===== src/rtl/debouncer_multi_pkg.sv =====
// debouncer_multi_pkg: shared hold-FSM encodings and ms-to-cycle sizing helpers.
package debouncer_multi_pkg;
  typedef enum logic [1:0] {
    IDLE     = 2'd0,
    HELD     = 2'd1,
    REPEAT   = 2'd2,
    LONGHELD = 2'd3
  } hold_state_e;

  function automatic longint unsigned ms_to_cyc(input longint unsigned hz, input longint unsigned ms);
    return hz / 1000 * ms;
  endfunction

  function automatic int cnt_w(input longint unsigned x);
    return (x == 0) ? 1 : $clog2(x + 1);
  endfunction
endpackage


===== src/rtl/debouncer_multi_if.sv =====
// debouncer_multi_if: button pins in, debounced levels and event pulses out.
interface debouncer_multi_if #(parameter int N_CH = 4);
  logic [N_CH-1:0] btn_in;
  logic [N_CH-1:0] btn_level;
  logic [N_CH-1:0] press_pulse;
  logic [N_CH-1:0] release_pulse;
  logic [N_CH-1:0] long_pulse;
  logic            any_pressed;
  modport master (output btn_in, input btn_level, press_pulse, release_pulse, long_pulse, any_pressed);
  modport slave (input btn_in, output btn_level, press_pulse, release_pulse, long_pulse, any_pressed);
endinterface


===== src/rtl/debouncer_multi_channel.sv =====
// debouncer_multi_channel: one button -- synchroniser, debounce counter and hold FSM.
module debouncer_multi_channel
  import debouncer_multi_pkg::*;
#(
  parameter longint unsigned DB_CYC   = 1000,
  parameter longint unsigned LONG_CYC = 0,
  parameter longint unsigned REP_CYC  = 0,
  parameter bit              INVERT   = 1'b0
) (
  input  logic clk,
  input  logic rst_n,
  input  logic btn_i,
  output logic level_o,
  output logic press_o,
  output logic release_o,
  output logic long_o
);
  localparam int DW = cnt_w(DB_CYC);
  localparam int HW = cnt_w(LONG_CYC);
  localparam int RW = cnt_w(REP_CYC);
  localparam logic [DW-1:0] DB_LAST   = DW'(DB_CYC - 1);
  localparam logic [HW-1:0] LONG_LAST = HW'(LONG_CYC - 1);
  localparam logic [RW-1:0] REP_LAST  = RW'(REP_CYC - 1);
  localparam bit LONG_EN = LONG_CYC != 0;
  localparam bit REP_EN  = LONG_EN && REP_CYC != 0;

  logic [1:0]    sync_q;
  logic          s, flip, accept, acc_press, acc_rel;
  logic [DW-1:0] db_cnt_q, db_cnt_d;
  logic [HW-1:0] hold_cnt_q, hold_cnt_d;
  logic [RW-1:0] rep_cnt_q, rep_cnt_d;
  logic          level_q, level_d;
  logic          press_q, press_d, rel_q, rel_d, long_q, long_d;
  hold_state_e   state_q, state_d;

  assign s         = sync_q[1] ^ INVERT;
  assign flip      = s != level_q;
  assign accept    = flip && db_cnt_q == DB_LAST;
  assign acc_press = accept && s;
  assign acc_rel   = accept && !s;
  assign db_cnt_d  = (!flip || accept) ? '0 : db_cnt_q + 1'b1;
  assign level_d   = accept ? s : level_q;

  // An accepted level change overrides any long/repeat tick in the same cycle.
  always_comb begin
    state_d = state_q;
    hold_cnt_d = hold_cnt_q;
    rep_cnt_d = rep_cnt_q;
    press_d = acc_press;
    rel_d = acc_rel;
    long_d = 1'b0;
    if (accept) begin
      state_d = s ? HELD : IDLE;
      hold_cnt_d = '0;
      rep_cnt_d = '0;
    end else begin
      case (state_q)
        HELD: begin
          if (LONG_EN && hold_cnt_q == LONG_LAST) begin
            long_d = 1'b1;
            state_d = REP_EN ? REPEAT : LONGHELD;
          end else if (hold_cnt_q != '1) begin
            hold_cnt_d = hold_cnt_q + 1'b1;
          end
        end
        REPEAT: begin
          press_d = rep_cnt_q == REP_LAST;
          rep_cnt_d = press_d ? '0 : rep_cnt_q + 1'b1;
        end
        default: ;
      endcase
    end
  end

  // Sync flops idle at the released pin level so active-low pins see no edge out of reset.
  always_ff @(posedge clk or negedge rst_n) begin
    if (!rst_n) begin
      sync_q <= {2{INVERT}};
      db_cnt_q <= '0;
      hold_cnt_q <= '0;
      rep_cnt_q <= '0;
      level_q <= 1'b0;
      press_q <= 1'b0;
      rel_q <= 1'b0;
      long_q <= 1'b0;
      state_q <= IDLE;
    end else begin
      sync_q <= {sync_q[0], btn_i};
      db_cnt_q <= db_cnt_d;
      hold_cnt_q <= hold_cnt_d;
      rep_cnt_q <= rep_cnt_d;
      level_q <= level_d;
      press_q <= press_d;
      rel_q <= rel_d;
      long_q <= long_d;
      state_q <= state_d;
    end
  end

  assign level_o   = level_q;
  assign press_o   = press_q;
  assign release_o = rel_q;
  assign long_o    = long_q;
endmodule


===== src/rtl/debouncer_multi.sv =====
// debouncer_multi: N independent debounced button channels with press/release/long/repeat pulses.
module debouncer_multi
  import debouncer_multi_pkg::*;
#(
  parameter int              N_CH        = 4,
  parameter longint unsigned CLK_HZ      = 125000000,
  parameter longint unsigned DEBOUNCE_MS = 10,
  parameter longint unsigned LONG_MS     = 1000,
  parameter longint unsigned REPEAT_MS   = 0,
  parameter logic [N_CH-1:0] INVERT_MASK = '0
) (
  input logic              clk,
  input logic              rst_n,
  debouncer_multi_if.slave bus
);
  localparam longint unsigned DB_RAW   = ms_to_cyc(CLK_HZ, DEBOUNCE_MS);
  localparam longint unsigned DB_CYC   = (DB_RAW == 0) ? 1 : DB_RAW;
  localparam longint unsigned LONG_CYC = ms_to_cyc(CLK_HZ, LONG_MS);
  localparam longint unsigned REP_CYC  = ms_to_cyc(CLK_HZ, REPEAT_MS);

  logic [N_CH-1:0] level_w, press_w, rel_w, long_w;

  for (genvar c = 0; c < N_CH; c++) begin : g_ch
    debouncer_multi_channel #(
      .DB_CYC(DB_CYC),
      .LONG_CYC(LONG_CYC),
      .REP_CYC(REP_CYC),
      .INVERT(INVERT_MASK[c])
    ) u_ch (
      .clk(clk),
      .rst_n(rst_n),
      .btn_i(bus.btn_in[c]),
      .level_o(level_w[c]),
      .press_o(press_w[c]),
      .release_o(rel_w[c]),
      .long_o(long_w[c])
    );
  end

  assign bus.btn_level     = level_w;
  assign bus.press_pulse   = press_w;
  assign bus.release_pulse = rel_w;
  assign bus.long_pulse    = long_w;
  assign bus.any_pressed   = |level_w;
endmodule


===== src/flat_wrapper.sv =====
// flat-port wrapper written by rule: the top's interface ports become plain ports
module debouncer_multi_flat import debouncer_multi_pkg::*;
#(
  parameter int              N_CH        = 4,
  parameter longint unsigned CLK_HZ      = 125000000,
  parameter longint unsigned DEBOUNCE_MS = 10,
  parameter longint unsigned LONG_MS     = 1000,
  parameter longint unsigned REPEAT_MS   = 0,
  parameter logic [N_CH-1:0] INVERT_MASK = '0
)
  (clk, rst_n, bus_btn_in, bus_btn_level, bus_press_pulse, bus_release_pulse, bus_long_pulse, bus_any_pressed);
  debouncer_multi_if #(.N_CH(N_CH)) bus_i ();
  input logic clk;
  input logic rst_n;
  input wire logic [$bits(bus_i.btn_in)-1:0] bus_btn_in;
  output wire logic [$bits(bus_i.btn_level)-1:0] bus_btn_level;
  output wire logic [$bits(bus_i.press_pulse)-1:0] bus_press_pulse;
  output wire logic [$bits(bus_i.release_pulse)-1:0] bus_release_pulse;
  output wire logic [$bits(bus_i.long_pulse)-1:0] bus_long_pulse;
  output wire logic [$bits(bus_i.any_pressed)-1:0] bus_any_pressed;
  assign bus_i.btn_in = bus_btn_in;
  assign bus_btn_level = bus_i.btn_level;
  assign bus_press_pulse = bus_i.press_pulse;
  assign bus_release_pulse = bus_i.release_pulse;
  assign bus_long_pulse = bus_i.long_pulse;
  assign bus_any_pressed = bus_i.any_pressed;
  debouncer_multi #(.N_CH(N_CH), .CLK_HZ(CLK_HZ), .DEBOUNCE_MS(DEBOUNCE_MS), .LONG_MS(LONG_MS), .REPEAT_MS(REPEAT_MS), .INVERT_MASK(INVERT_MASK)) u_core (.clk(clk), .rst_n(rst_n), .bus(bus_i));
endmodule

===== config.mk =====
export PLATFORM = ihp-sg13g2
export DESIGN_NAME = debouncer_multi_flat
export DESIGN_NICKNAME = d
export VERILOG_FILES = /design/src/rtl/debouncer_multi_pkg.sv /design/src/rtl/debouncer_multi_if.sv /design/src/rtl/debouncer_multi_channel.sv /design/src/rtl/debouncer_multi.sv /design/src/flat_wrapper.sv
export SDC_FILE = /design/constraint.sdc
export NUM_CORES = 1
export LEC_CHECK = 0
export BUFFER_PORTS_ARGS = -buffer_cell sg13g2_buf_2
export CAP_MARGIN = 30
export CORE_MARGIN = 25
export CORE_UTILIZATION = 55
export DETAILED_ROUTE_END_ITERATION = 7
export PLACE_DENSITY = 0.74
export SLEW_MARGIN = 20
export SYNTH_ARGS = -nofsm -noshare
export SYNTH_HDL_FRONTEND = slang
export SYNTH_SLANG_ARGS = --single-unit

===== constraint.sdc =====
create_clock -name clk -period 3.95 [get_ports clk]
set_input_delay 0.9875 -clock clk [delete_from_list [all_inputs] [get_ports clk]]
set_output_delay 0.9875 -clock clk [all_outputs]
set_load 0.005 [all_outputs]

==> results.md, run 1 <==
* Status: finished, final reports clean
* P_leak at 1050 nW
* Htree depth at 3
* Wirelength, routed at 29.7 mm
* First-pass GRT wire length at 50.6 mm
* Post-synthesis sequential area ratio at 52.2%
* Setup_tns at 0 ps
* Main combinational cell family by area after synthesis: simple AND/OR/NAND/NOR gates
* Startpoint types: primary input
* Die W at 247 µm
* Inserted Diodes at 0
* YS warnings at 1
* Multi-input gate area at 0.00907 mm²
* Routed length on Metal2 at 16.8 mm
* Max clock buf depth at 3
* Hold Path Stages at 0
* Syn Nets at 1267
* Max VDD drop at 3.88 mV
* Via/cell ratio at 6.38
* Final instance area at 0.0229 mm²
* Worst-Margin Slew at 455 ps
* Slew margin rel. at 81.9%
* Share of layout cells above drive strength 1 at 6.13%
* Tot GR Track Use at 6.52%
* Die ar. at 0.0611 mm²
* Max-cap violations at 0
* DRT Pass-1 Iters at 4
* Synth Cell Area at 0.0214 mm²
* Vias in the first global route at 8591
* Crit path launch: rst_n
* Skew final at 10.1 ps
* Hold_buf cts at 0
* Finished Layout Cells at 1304
* Final critical-path share of the clock period at 47.5%
* Sequential cell area at 0.0112 mm²
* CP max-delay cell: buf_1
* Overall die height at 247 µm
* Ports at 23
* DR WL Metal4 at 366 µm
* Hpwl dp at 22.0 mm
* Core area at 0.0378 mm²
* Compound-Gate Fraction of Synth Area at 2.66%
* Dpl cell area at 0.0213 mm²
* Worst setup path endpoint: u_core.g_ch[2].u_ch.hold_cnt_q[1]$_DFFE_PN0P_
* Synth Flop Type: dfrbpq_1
* Layout overhead on the synthesized area at 7.18%
* Xor-xnor portion of the synthesized cell area at 10.1%
* Syn avg cell area at 17.0 µm²
* Std cell rows at 51
* Setup Fix Bufs, Post-CTS at 0
* Flop2flop setup slack at 2080 ps
* Pins Over Slew Limit at 0
* CP Class: primary input to asynchronous set/reset pin
* R2r endpoint: u_core.g_ch[3].u_ch.hold_cnt_q[3]$_DFFE_PN0P_
* Synthesized flop and latch total at 228
* CTS Root Cell: buf_8
* Mapped Cells at 1261
* WL Metal3 at 12.5 mm
* Largest net degree at the start of global routing at 9
* Required time of the critical path at 4060 ps
* Fillers at 1895
* Total CTS buffers at 38
* Routed wire per std cell at 22.7 µm
* Simple-Gate Fraction of Synth Area at 28.5%
* P per Cell Area at 227 mW/mm²
* Total design power at 5.21 mW
* DRT iter0 DRCs at 380
* Crit path largest cell delay at 240 ps
* Inst Count DP at 1262
* Tap Cells at 0
* # DRC at 0
* Finished Core Util at 60.6%
* Multiplexer share of the synthesized area at 1.10%
* R2R depth at 8
* Initial Utilization at 56.5%
* Total grt overflow at 0
* Max-fanout violation count at 0
* Fin. Hold Viols at 0
* Reg-to-Reg Start: u_core.g_ch[3].u_ch.db_cnt_q[0]$_DFF_PN0_
* TritonCTS clock tree: built
* RSZ-0062 raised after global routing: no
* Place WS at 1750 ps
* Number of nets in the layout at 1308
* Cts repair resizes at 0
* Worst-path cell chain: buf_2 > buf_1 > buf_1 > buf_1 > buf_1
* Critical Path AT at 1990 ps
* Cell mode on critical path: buf_1
* Antenna viol nets, final at 0
* WHS at 192 ps
* Max Clk Rate at 533 MHz
* Via Count at 8324
* PortBufs at 22
* Clk Latency, worst-skew pair at 290 ps
* Critical path fanouts, max at 8
* Final worst slack at 2070 ps
* Fin crit period at 1880 ps
* Final Wtd Congestion at 0.472
* Final setup fails at 0
* Critical Path End Type: asynchronous set/reset pin
* Clock Sinks at 228
* Worst-path clk slew at 20 ps
* Distinct cells, synth at 32
* Initial antenna violation count at 0
* Hold Path Class: register to register
==> flip-flops by register name, indices dropped and copies added (netlist names) <==
register / cells
u_core.g_ch.u_ch.sync_q: 8
u_core.g_ch.u_ch.press_o: 4
u_core.g_ch.u_ch.state_q: 8
u_core.g_ch.u_ch.rep_cnt_q: 4
u_core.g_ch.u_ch.release_o: 4
u_core.g_ch.u_ch.level_o: 4
u_core.g_ch.u_ch.db_cnt_q: 84
u_core.g_ch.u_ch.hold_cnt_q: 108
u_core.g_ch.u_ch.long_o: 4
==> metal layers <==
layer / GRT usage [%] / part of all wire, % / vias to the layer above
Metal5: 0 / 0 / -
Metal3: 10.0 / 42 / 100
Metal4: 0 / 1.2 / 0
Metal1: - / - / 4504
Metal2: 16.8 / 57 / 3720
==> worst min-delay path by stage <==
stage | from | to | slack [ps]
2_1_floorplan | u_core.g_ch[0].u_ch.sync_q[0]$_DFF_PN0_ | u_core.g_ch[0].u_ch.sync_q[1]$_DFF_PN0_ | 180
6_report | u_core.g_ch[3].u_ch.sync_q[0]$_DFF_PN0_ | u_core.g_ch[3].u_ch.sync_q[1]$_DFF_PN0_ | 190
3_5_place_dp | u_core.g_ch[3].u_ch.sync_q[0]$_DFF_PN0_ | u_core.g_ch[3].u_ch.sync_q[1]$_DFF_PN0_ | 190
5_1_grt | u_core.g_ch[1].u_ch.sync_q[0]$_DFF_PN0_ | u_core.g_ch[1].u_ch.sync_q[1]$_DFF_PN0_ | 200
3_3_place_gp | u_core.g_ch[3].u_ch.sync_q[0]$_DFF_PN0_ | u_core.g_ch[3].u_ch.sync_q[1]$_DFF_PN0_ | 180
4_1_cts | u_core.g_ch[3].u_ch.sync_q[0]$_DFF_PN0_ | u_core.g_ch[3].u_ch.sync_q[1]$_DFF_PN0_ | 190
==> worst max-delay path, delay by kind of cell <==
family / cells / cell delay, ps
buffers and inverters: 5 / 980
==> report_power, final <==
part,switching (mW),internal [mW]
Sequential,0.00844,3.14
Combinational,0.0417,0.0152
Clock,0.656,1.34
Total,0.707,4.50
==> cells by family (layout without fill, tap and decap cells) <==
family | count (synthesis) | in the layout
AOI/OAI and AO/OA | 62 | 62
xor gates and xnor gates | 149 | 149
muxes | 13 | 13
buffers and inverters | 145 | 188
and+or+nand+nor | 664 | 664
DFF | 228 | 228
==> synthesized netlist by cell type, drive strengths merged (19+ instances only) <==
cell type | n | area share [%]
xnor2 | 68 | 4.6
buf | 99 | 4.2
nor3 | 41 | 1.9
nand2b | 22 | 0.93
nand3 | 61 | 2.6
a21oi | 30 | 1.3
nand4 | 86 | 4.4
xor2 | 81 | 5.5
inv | 46 | 1.2
nor2b | 28 | 1.2
nor4 | 32 | 1.9
and2 | 19 | 0.81
nor2 | 214 | 7.3
dfrbpq | 228 | 52
and4 | 22 | 1.5
o21ai | 30 | 1.3
nand2 | 84 | 2.9
==> layout make-up <==
cell class | count | area share [%]
Clock buffer | 41 | 7.26
Clock inverter | 1 | 0.0475
Inverter | 46 | 1.09
Multi-Input combinational cell | 888 | 39.5
Sequential cell | 228 | 48.7
Timing Repair Buffer | 100 | 3.34
==> cells in the final DEF, fill, tap and decap left out, drive strengths merged <==
cell type  synthesis  final
and3              17     17
nor2b             28     28
xnor2             68     68
nand3             61     61
nand2             84     84
and4              22     22
nand4             86     86
dfrbpq           228    228
or4                6      6
xor2              81     81
nor3              41     41
o21ai             30     30
inv               46     47
buf               99    141
a21o               2      2
mux2              13     13
nor2             214    214
or3               18     18
nor4              32     32
or2               11     11
nand2b            22     22
nand3b             3      3
and2              19     19
a21oi             30     30
(Power assumes the default switching activity.)
==> run 2: changes to the inputs <==
--- a/config.mk
+++ b/config.mk
@@ -10,7 +10,7 @@
 export CORE_MARGIN = 25
 export CORE_UTILIZATION = 55
 export DETAILED_ROUTE_END_ITERATION = 7
-export PLACE_DENSITY = 0.74
+export PLACE_DENSITY = 0.77
 export SLEW_MARGIN = 20
 export SYNTH_ARGS = -nofsm -noshare
 export SYNTH_HDL_FRONTEND = slang
==> constraint.sdc (replaced) <==
create_clock -name clk -period 1.6 [get_ports clk]
set_input_delay 0.4 -clock clk [delete_from_list [all_inputs] [get_ports clk]]
set_output_delay 0.4 -clock clk [all_outputs]
set_load 0.005 [all_outputs]
==> results.md, run 2 (same netlist as run 1, synthesis figures left out) <==
* Status: finished, final reports clean (unchanged)
* DRT Pass-1 Iters at 4 (unchanged)
* Hold Path Class: register to register (unchanged)
* Worst-path clk slew at 20 ps (about the same)
* Max clock buf depth at 3 (unchanged)
* Dpl cell area at 0.0216 mm² (was 0.0213 mm²)
* RSZ-0062 raised after global routing: no (unchanged)
* Critical Path End Type: register (was asynchronous set/reset pin)
* P per Cell Area at 553 mW/mm² (was 227 mW/mm²)
* Layout overhead on the synthesized area at 8.97% (was 7.18%)
* Finished Core Util at 61.6% (was 60.6%)
* Via/cell ratio at 6.40 (was 6.38)
* Top reg by flops: u_core.g_ch.u_ch.hold_cnt_q (unchanged)
* Startpoint types: register (was primary input)
* Clock Sinks at 228 (unchanged)
* Overall die height at 247 µm (unchanged)
* First-pass GRT wire length at 52.5 mm (was 50.6 mm)
* Number of nets in the layout at 1342 (was 1308)
* Final critical-path share of the clock period at 95.2%
* Hold_buf cts at 0 (unchanged)
* Tap Cells at 0 (unchanged)
* Share of layout cells above drive strength 1 at 7.92% (was 6.13%)
* Required time of the critical path at 1770 ps (was 4060 ps)
* Std cell rows at 51 (unchanged)
* Final worst slack at 76.0 ps (was 2070 ps)
* Largest net degree at the start of global routing at 9 (unchanged)
* Max VDD drop at 10.6 mV (was 3.88 mV)
* Core area at 0.0378 mm² (unchanged)
* Slew margin rel. at 87.4% (was 81.9%)
* Setup_tns at 0 ps (unchanged)
* Total design power at 12.9 mW (was 5.21 mW)
* Finished Layout Cells at 1338 (was 1304)
* Fin. Hold Viols at 0 (unchanged)
* Ports at 23 (unchanged)
* TritonCTS clock tree: built (unchanged)
* Max-cap violations at 0 (unchanged)
* Total CTS buffers at 38 (unchanged)
* Critical Path AT at 1690 ps (was 1990 ps)
* Most common cell after layout, fill and taps aside: dfrbpq_1 (unchanged)
* Tot GR Track Use at 6.71% (was 6.52%)
* Commonest cells after routing, fill and taps aside: dfrbpq_1 (228), nor2_1 (213), nand4_1 (86), buf_1 (86), xor2_1 (81) (was dfrbpq_1 (228), nor2_1 (213), nand4_1 (86))
* Clk Latency, worst-skew pair at 290 ps (about the same)
* P_leak at 1050 nW (about the same)
* Wirelength, routed at 30.7 mm (was 29.7 mm)
* Via Count at 8563 (was 8324)
* Routed wire per std cell at 22.9 µm (was 22.7 µm)
* Worst-Margin Slew at 317 ps (was 455 ps)
* Die ar. at 0.0611 mm² (unchanged)
* Place WS at 108 ps (was 1750 ps)
* Antenna viol nets, final at 0 (unchanged)
* Fin crit period at 1520 ps
* WHS at 192 ps (about the same)
* Max FFs per register at 108 (unchanged)
* Inst Count DP at 1291 (was 1262)
* CP Class: register to register (was primary input to asynchronous set/reset pin)
* Total grt overflow at 0 (unchanged)
* Pins Over Slew Limit at 0 (unchanged)
* Max Clk Rate at 656 MHz
* Regs by FF count: u_core.g_ch.u_ch.hold_cnt_q x108, u_core.g_ch.u_ch.db_cnt_q x84 (unchanged)
* Critical path fanouts, max at 7 (was 8)
* Initial Utilization at 56.5% (unchanged)
* Max-fanout violation count at 0 (unchanged)
* Final setup fails at 0 (unchanged)
* Hpwl dp at 22.2 mm (was 22.0 mm)
* Final instance area at 0.0233 mm² (was 0.0229 mm²)
* DRT iter0 DRCs at 397 (was 380)
* Inserted Diodes at 0 (unchanged)
* Final Wtd Congestion at 0.470 (was 0.472)
* Htree depth at 3 (unchanged)
* # DRC at 0 (unchanged)
* PortBufs at 22 (unchanged)
* Initial antenna violation count at 0 (unchanged)
* Vias in the first global route at 8841 (was 8591)
* Skew final at 8.07 ps (was 10.1 ps)
* Die W at 247 µm (unchanged)
* CTS Root Cell: buf_8 (unchanged)
* Fillers at 1846 (was 1895)
-- run 2: worst paths after layout --
kind	startpoint	to	slack, ps	cells after the start
max	u_core.g_ch[3].u_ch.hold_cnt_q[11]$_DFFE_PN0P_	u_core.g_ch[3].u_ch.hold_cnt_q[15]$_DFFE_PN0P_	80	6
min	u_core.g_ch[1].u_ch.sync_q[0]$_DFF_PN0_	u_core.g_ch[1].u_ch.sync_q[1]$_DFF_PN0_	190	0
max reg2reg	u_core.g_ch[3].u_ch.hold_cnt_q[11]$_DFFE_PN0P_	u_core.g_ch[3].u_ch.hold_cnt_q[15]$_DFFE_PN0P_	80	6
min reg2reg	u_core.g_ch[1].u_ch.sync_q[0]$_DFF_PN0_	u_core.g_ch[1].u_ch.sync_q[1]$_DFF_PN0_	190	0
max in group asynchronous	rst_n	u_core.g_ch[2].u_ch.db_cnt_q[4]$_DFF_PN0_	610	5
min in group asynchronous	rst_n	u_core.g_ch[3].u_ch.hold_cnt_q[8]$_DFFE_PN0P_	410	1
-- run 2: repair_timing --
| action | CTS | global route |
|---|---|---|
| setup buffers | 0 | 5 |
| endpoints found under the setup margin | 0 | 21 |
| gates resized for setup | 0 | 2 |
-- run 2: layout make-up --
class / count / area, µm² / share of cell area [%]
sequential: 228 / 11200 / 47.9
timing repair buffer: 134 / 1150 / 4.93
multi-input combinational: 888 / 9070 / 38.9
clock inverter: 1 / 10.9 / 0.0467
inverter: 46 / 250 / 1.07
clock buffer: 41 / 1660 / 7.14
-- run 2: metal layers --
metal / global-route usage (%) / wire, µm / vias to the layer above
Metal5: 0 / 0 / -
Metal4: 0.0775 / 588 / 0
Metal3: 10.2 / 12600 / 131
Metal2: 17.3 / 17500 / 3851
Metal1: - / - / 4581
-- run 2: worst max-delay path: stages, from the launching register on --
cell and delay (ps):
dfrbpq_1 250, nand4_1 150, nor4_1 240, nand4_1 280, and4_1 230, and4_1 130
mux2_1 130
-- run 2: report_power, final --
part / internal, mW / switching (mW)
sequential: 7.75 / 0.0208
combinational: 0.0489 / 0.110
clock: 3.32 / 1.64
==> run 3: changes to the inputs <==
--- a/config.mk
+++ b/config.mk
@@ -7,10 +7,10 @@
 export LEC_CHECK = 0
 export BUFFER_PORTS_ARGS = -buffer_cell sg13g2_buf_2
 export CAP_MARGIN = 30
-export CORE_MARGIN = 25
-export CORE_UTILIZATION = 55
+export CORE_UTILIZATION = 56
 export DETAILED_ROUTE_END_ITERATION = 7
-export PLACE_DENSITY = 0.77
+export PLACE_DENSITY = 0.78
+export REMOVE_ABC_BUFFERS = 1
 export SLEW_MARGIN = 20
 export SYNTH_ARGS = -nofsm -noshare
 export SYNTH_HDL_FRONTEND = slang
==> results.md, run 3 (same netlist as run 1, synthesis figures left out) <==
* Metal2 GRT Util at 19.8% (was 17.3%)
* Flop pwr share at 60.2% (was 60.3%)
* Hold Path Stages at 0 (unchanged)
* Final Wtd Congestion at 0.461 (was 0.470)
* TritonCTS clock tree: built (unchanged)
* Dpl cell area at 0.0216 mm² (about the same)
* Worst-Margin Slew at 331 ps (was 317 ps)
* Crit path largest cell delay at 230 ps (was 280 ps)
* Final worst slack at 116 ps (was 76.0 ps)
* Required time of the critical path at 1770 ps (about the same)
* Startpoint types: register (unchanged)
* Share of layout cells above drive strength 1 at 8.55% (was 7.92%)
* Commonest cells after routing, fill and taps aside: dfrbpq_1 (227), nor2_1 (213), buf_1 (89) (was dfrbpq_1 (228), nor2_1 (213), nand4_1 (86), buf_1 (86), xor2_1 (81))
* DRT iter0 DRCs at 410 (was 397)
* Tot GR Track Use at 7.60% (was 6.71%)
* Place WS at 88.0 ps (was 108 ps)
* Total design power at 12.9 mW (about the same)
* Core area at 0.0376 mm² (was 0.0378 mm²)
* Die ar. at 0.0531 mm² (was 0.0611 mm²)
* P per Cell Area at 552 mW/mm² (was 553 mW/mm²)
* CP Class: register to register (unchanged)
* Hold Path Class: register to register (unchanged)
* Max-cap violations at 0 (unchanged)
* Die W at 230 µm (was 247 µm)
* Tap Cells at 0 (unchanged)
* Hpwl dp at 22.2 mm (about the same)
* Antenna viol nets, final at 0 (unchanged)
* Slew margin rel. at 86.8% (was 87.4%)
* Top reg by flops: u_core.g_ch.u_ch.hold_cnt_q (unchanged)
* Cell-internal power at 11.1 mW (about the same)
* CTS Root Cell: buf_8 (unchanged)
* Max FFs per register at 108 (unchanged)
* Routed wire per std cell at 22.7 µm (was 22.9 µm)
* Switching Fraction at 13.8% (about the same)
* Final critical-path share of the clock period at 92.7% (was 95.2%)
* CP max-delay cell: dfrbpq_1 (was nand4_1)
* Total CTS buffers at 38 (unchanged)
* DRT Pass-1 Iters at 4 (unchanged)
* Via/cell ratio at 6.33 (was 6.40)
* Status: finished, final reports clean (unchanged)
* Via Count at 8510 (was 8563)
* Worst-path cell chain: nor4_1 > nand4_1 > nor4_1 > buf_1 > buf_1 > buf_2 > nor3_1 (was nand4_1 > nor4_1 > nand4_1 > and4_1 > and4_1 > mux2_1)
* Total grt overflow at 0 (unchanged)
* Sw power at 1.78 mW (about the same)
* Initial Utilization at 56.9% (was 56.5%)
* GR Util Metal4 at 0% (was 0.0775%)
* Inserted Diodes at 0 (unchanged)
* P_leak at 1030 nW (was 1050 nW)
* Clk Latency, worst-skew pair at 290 ps (about the same)
* Fillers at 1813 (was 1846)
* First-pass GRT wire length at 51.6 mm (was 52.5 mm)
* Max clock buf depth at 3 (unchanged)
* Initial antenna violation count at 0 (unchanged)
* R2R depth at 7 (was 6)
* Most common cell after layout, fill and taps aside: dfrbpq_1 (unchanged)
* Worst-path clk slew at 30 ps (was 20 ps)
* Critical Path AT at 1650 ps (was 1690 ps)
* Std cell rows at 51 (unchanged)
* Pins Over Slew Limit at 0 (unchanged)
* Critical path fanouts, max at 7 (unchanged)
* GR peak layer: Metal2 (unchanged)
* Combinational share of power at 1.3% (was 1.2%)
* Ports at 23 (unchanged)
* Number of nets in the layout at 1349 (was 1342)
* Fin crit period at 1480 ps (was 1520 ps)
* Skew final at 8.74 ps (was 8.07 ps)
* Fin. Hold Viols at 0 (unchanged)
* Largest net degree at the start of global routing at 9 (unchanged)
* # DRC at 0 (unchanged)
* Regs by FF count: u_core.g_ch.u_ch.hold_cnt_q x108, u_core.g_ch.u_ch.db_cnt_q x84 (unchanged)
* Vias in the first global route at 8675 (was 8841)
* Critical Path End Type: register (unchanged)
* Layout overhead on the synthesized area at 9.28% (was 8.97%)
* Max Clk Rate at 674 MHz (was 656 MHz)
* Max VDD drop at 8.45 mV (was 10.6 mV)
* PortBufs at 22 (unchanged)
* Max-fanout violation count at 0 (unchanged)
* Clock share of power at 38.5% (about the same)
* Clock Sinks at 228 (unchanged)
* Wirelength, routed at 30.5 mm (was 30.7 mm)
* Metal3 GRT Util at 11.5% (was 10.2%)
* Final setup fails at 0 (unchanged)
* Final instance area at 0.0234 mm² (was 0.0233 mm²)
* Htree depth at 3 (unchanged)
* Overall die height at 230 µm (was 247 µm)
[run 3: final cells by class]
type                    instances  area (µm²)  area share (%)
flip-flops and latches        228       11200            47.8
inverters                      46         250            1.07
clock inverters                 1        10.9          0.0466
clock buffers                  41        1660            7.12
repair buffers                141        1190            5.08
multi-input cells             888        9090            38.9
[run 3: what timing repair did]
action | 4_1_cts | 5_1_grt
setup buffers | 0 | 7
endpoints found under the setup margin | 0 | 30
resized for setup | 0 | 6
hold buffers | 0 | 0
[run 3: worst max-delay path: cells and delay by family (launching register included)]
family / cells / cell delay [ps]
flip-flops: 1 / 230
AND/OR/NAND/NOR: 4 / 640
buffers and inverters: 3 / 470
[run 3: final timing paths]
path	start	to	slack [ps]
min reg2reg	u_core.g_ch[2].u_ch.sync_q[0]$_DFF_PN0_	u_core.g_ch[2].u_ch.sync_q[1]$_DFF_PN0_	180
min	u_core.g_ch[2].u_ch.sync_q[0]$_DFF_PN0_	u_core.g_ch[2].u_ch.sync_q[1]$_DFF_PN0_	180
max	u_core.g_ch[2].u_ch.db_cnt_q[4]$_DFF_PN0_	u_core.g_ch[2].u_ch.hold_cnt_q[8]$_DFFE_PN0P_	120
max in group asynchronous	rst_n	u_core.g_ch[0].u_ch.hold_cnt_q[10]$_DFFE_PN0P_	730
max reg2reg	u_core.g_ch[2].u_ch.db_cnt_q[4]$_DFF_PN0_	u_core.g_ch[2].u_ch.hold_cnt_q[8]$_DFFE_PN0P_	120
min in group asynchronous	rst_n	u_core.g_ch[3].u_ch.hold_cnt_q[0]$_DFFE_PN0P_	370
[run 3: metal layers]
layer | share of wire (%) | wire (µm) | vias up
Metal1 | - | - | 4598
Metal5 | 0 | 0 | -
Metal2 | 56 | 17000 | 3777
Metal4 | 2.1 | 653 | 0
Metal3 | 42 | 12800 | 135
[run 3: power by group through the flow]
| stage | Clock (mW) | Sequential [mW] | Combinational, mW |
|---|---|---|---|
| floorplan | 0 | 7.83 | 0.0355 |
| CTS | 5.03 | 7.77 | 0.167 |
| finish | 4.97 | 7.77 | 0.164 |
| global placement | 0 | 7.83 | 0.162 |
| global route | 5.24 | 7.77 | 0.184 |
| detailed placement | 0 | 7.83 | 0.166 |
[run 3: through the flow]
step	hold WS (ps)	setup TNS (ps)	utilization, %	std cells
after CTS	172	0	62.0	1338
after global routing	159	-194	62.2	1345
after detailed placement	184	0	57.5	1296
after floorplan	184	-67360	-	1162
final	183	0	62.2	1345
after global placement	184	0	57.5	1296
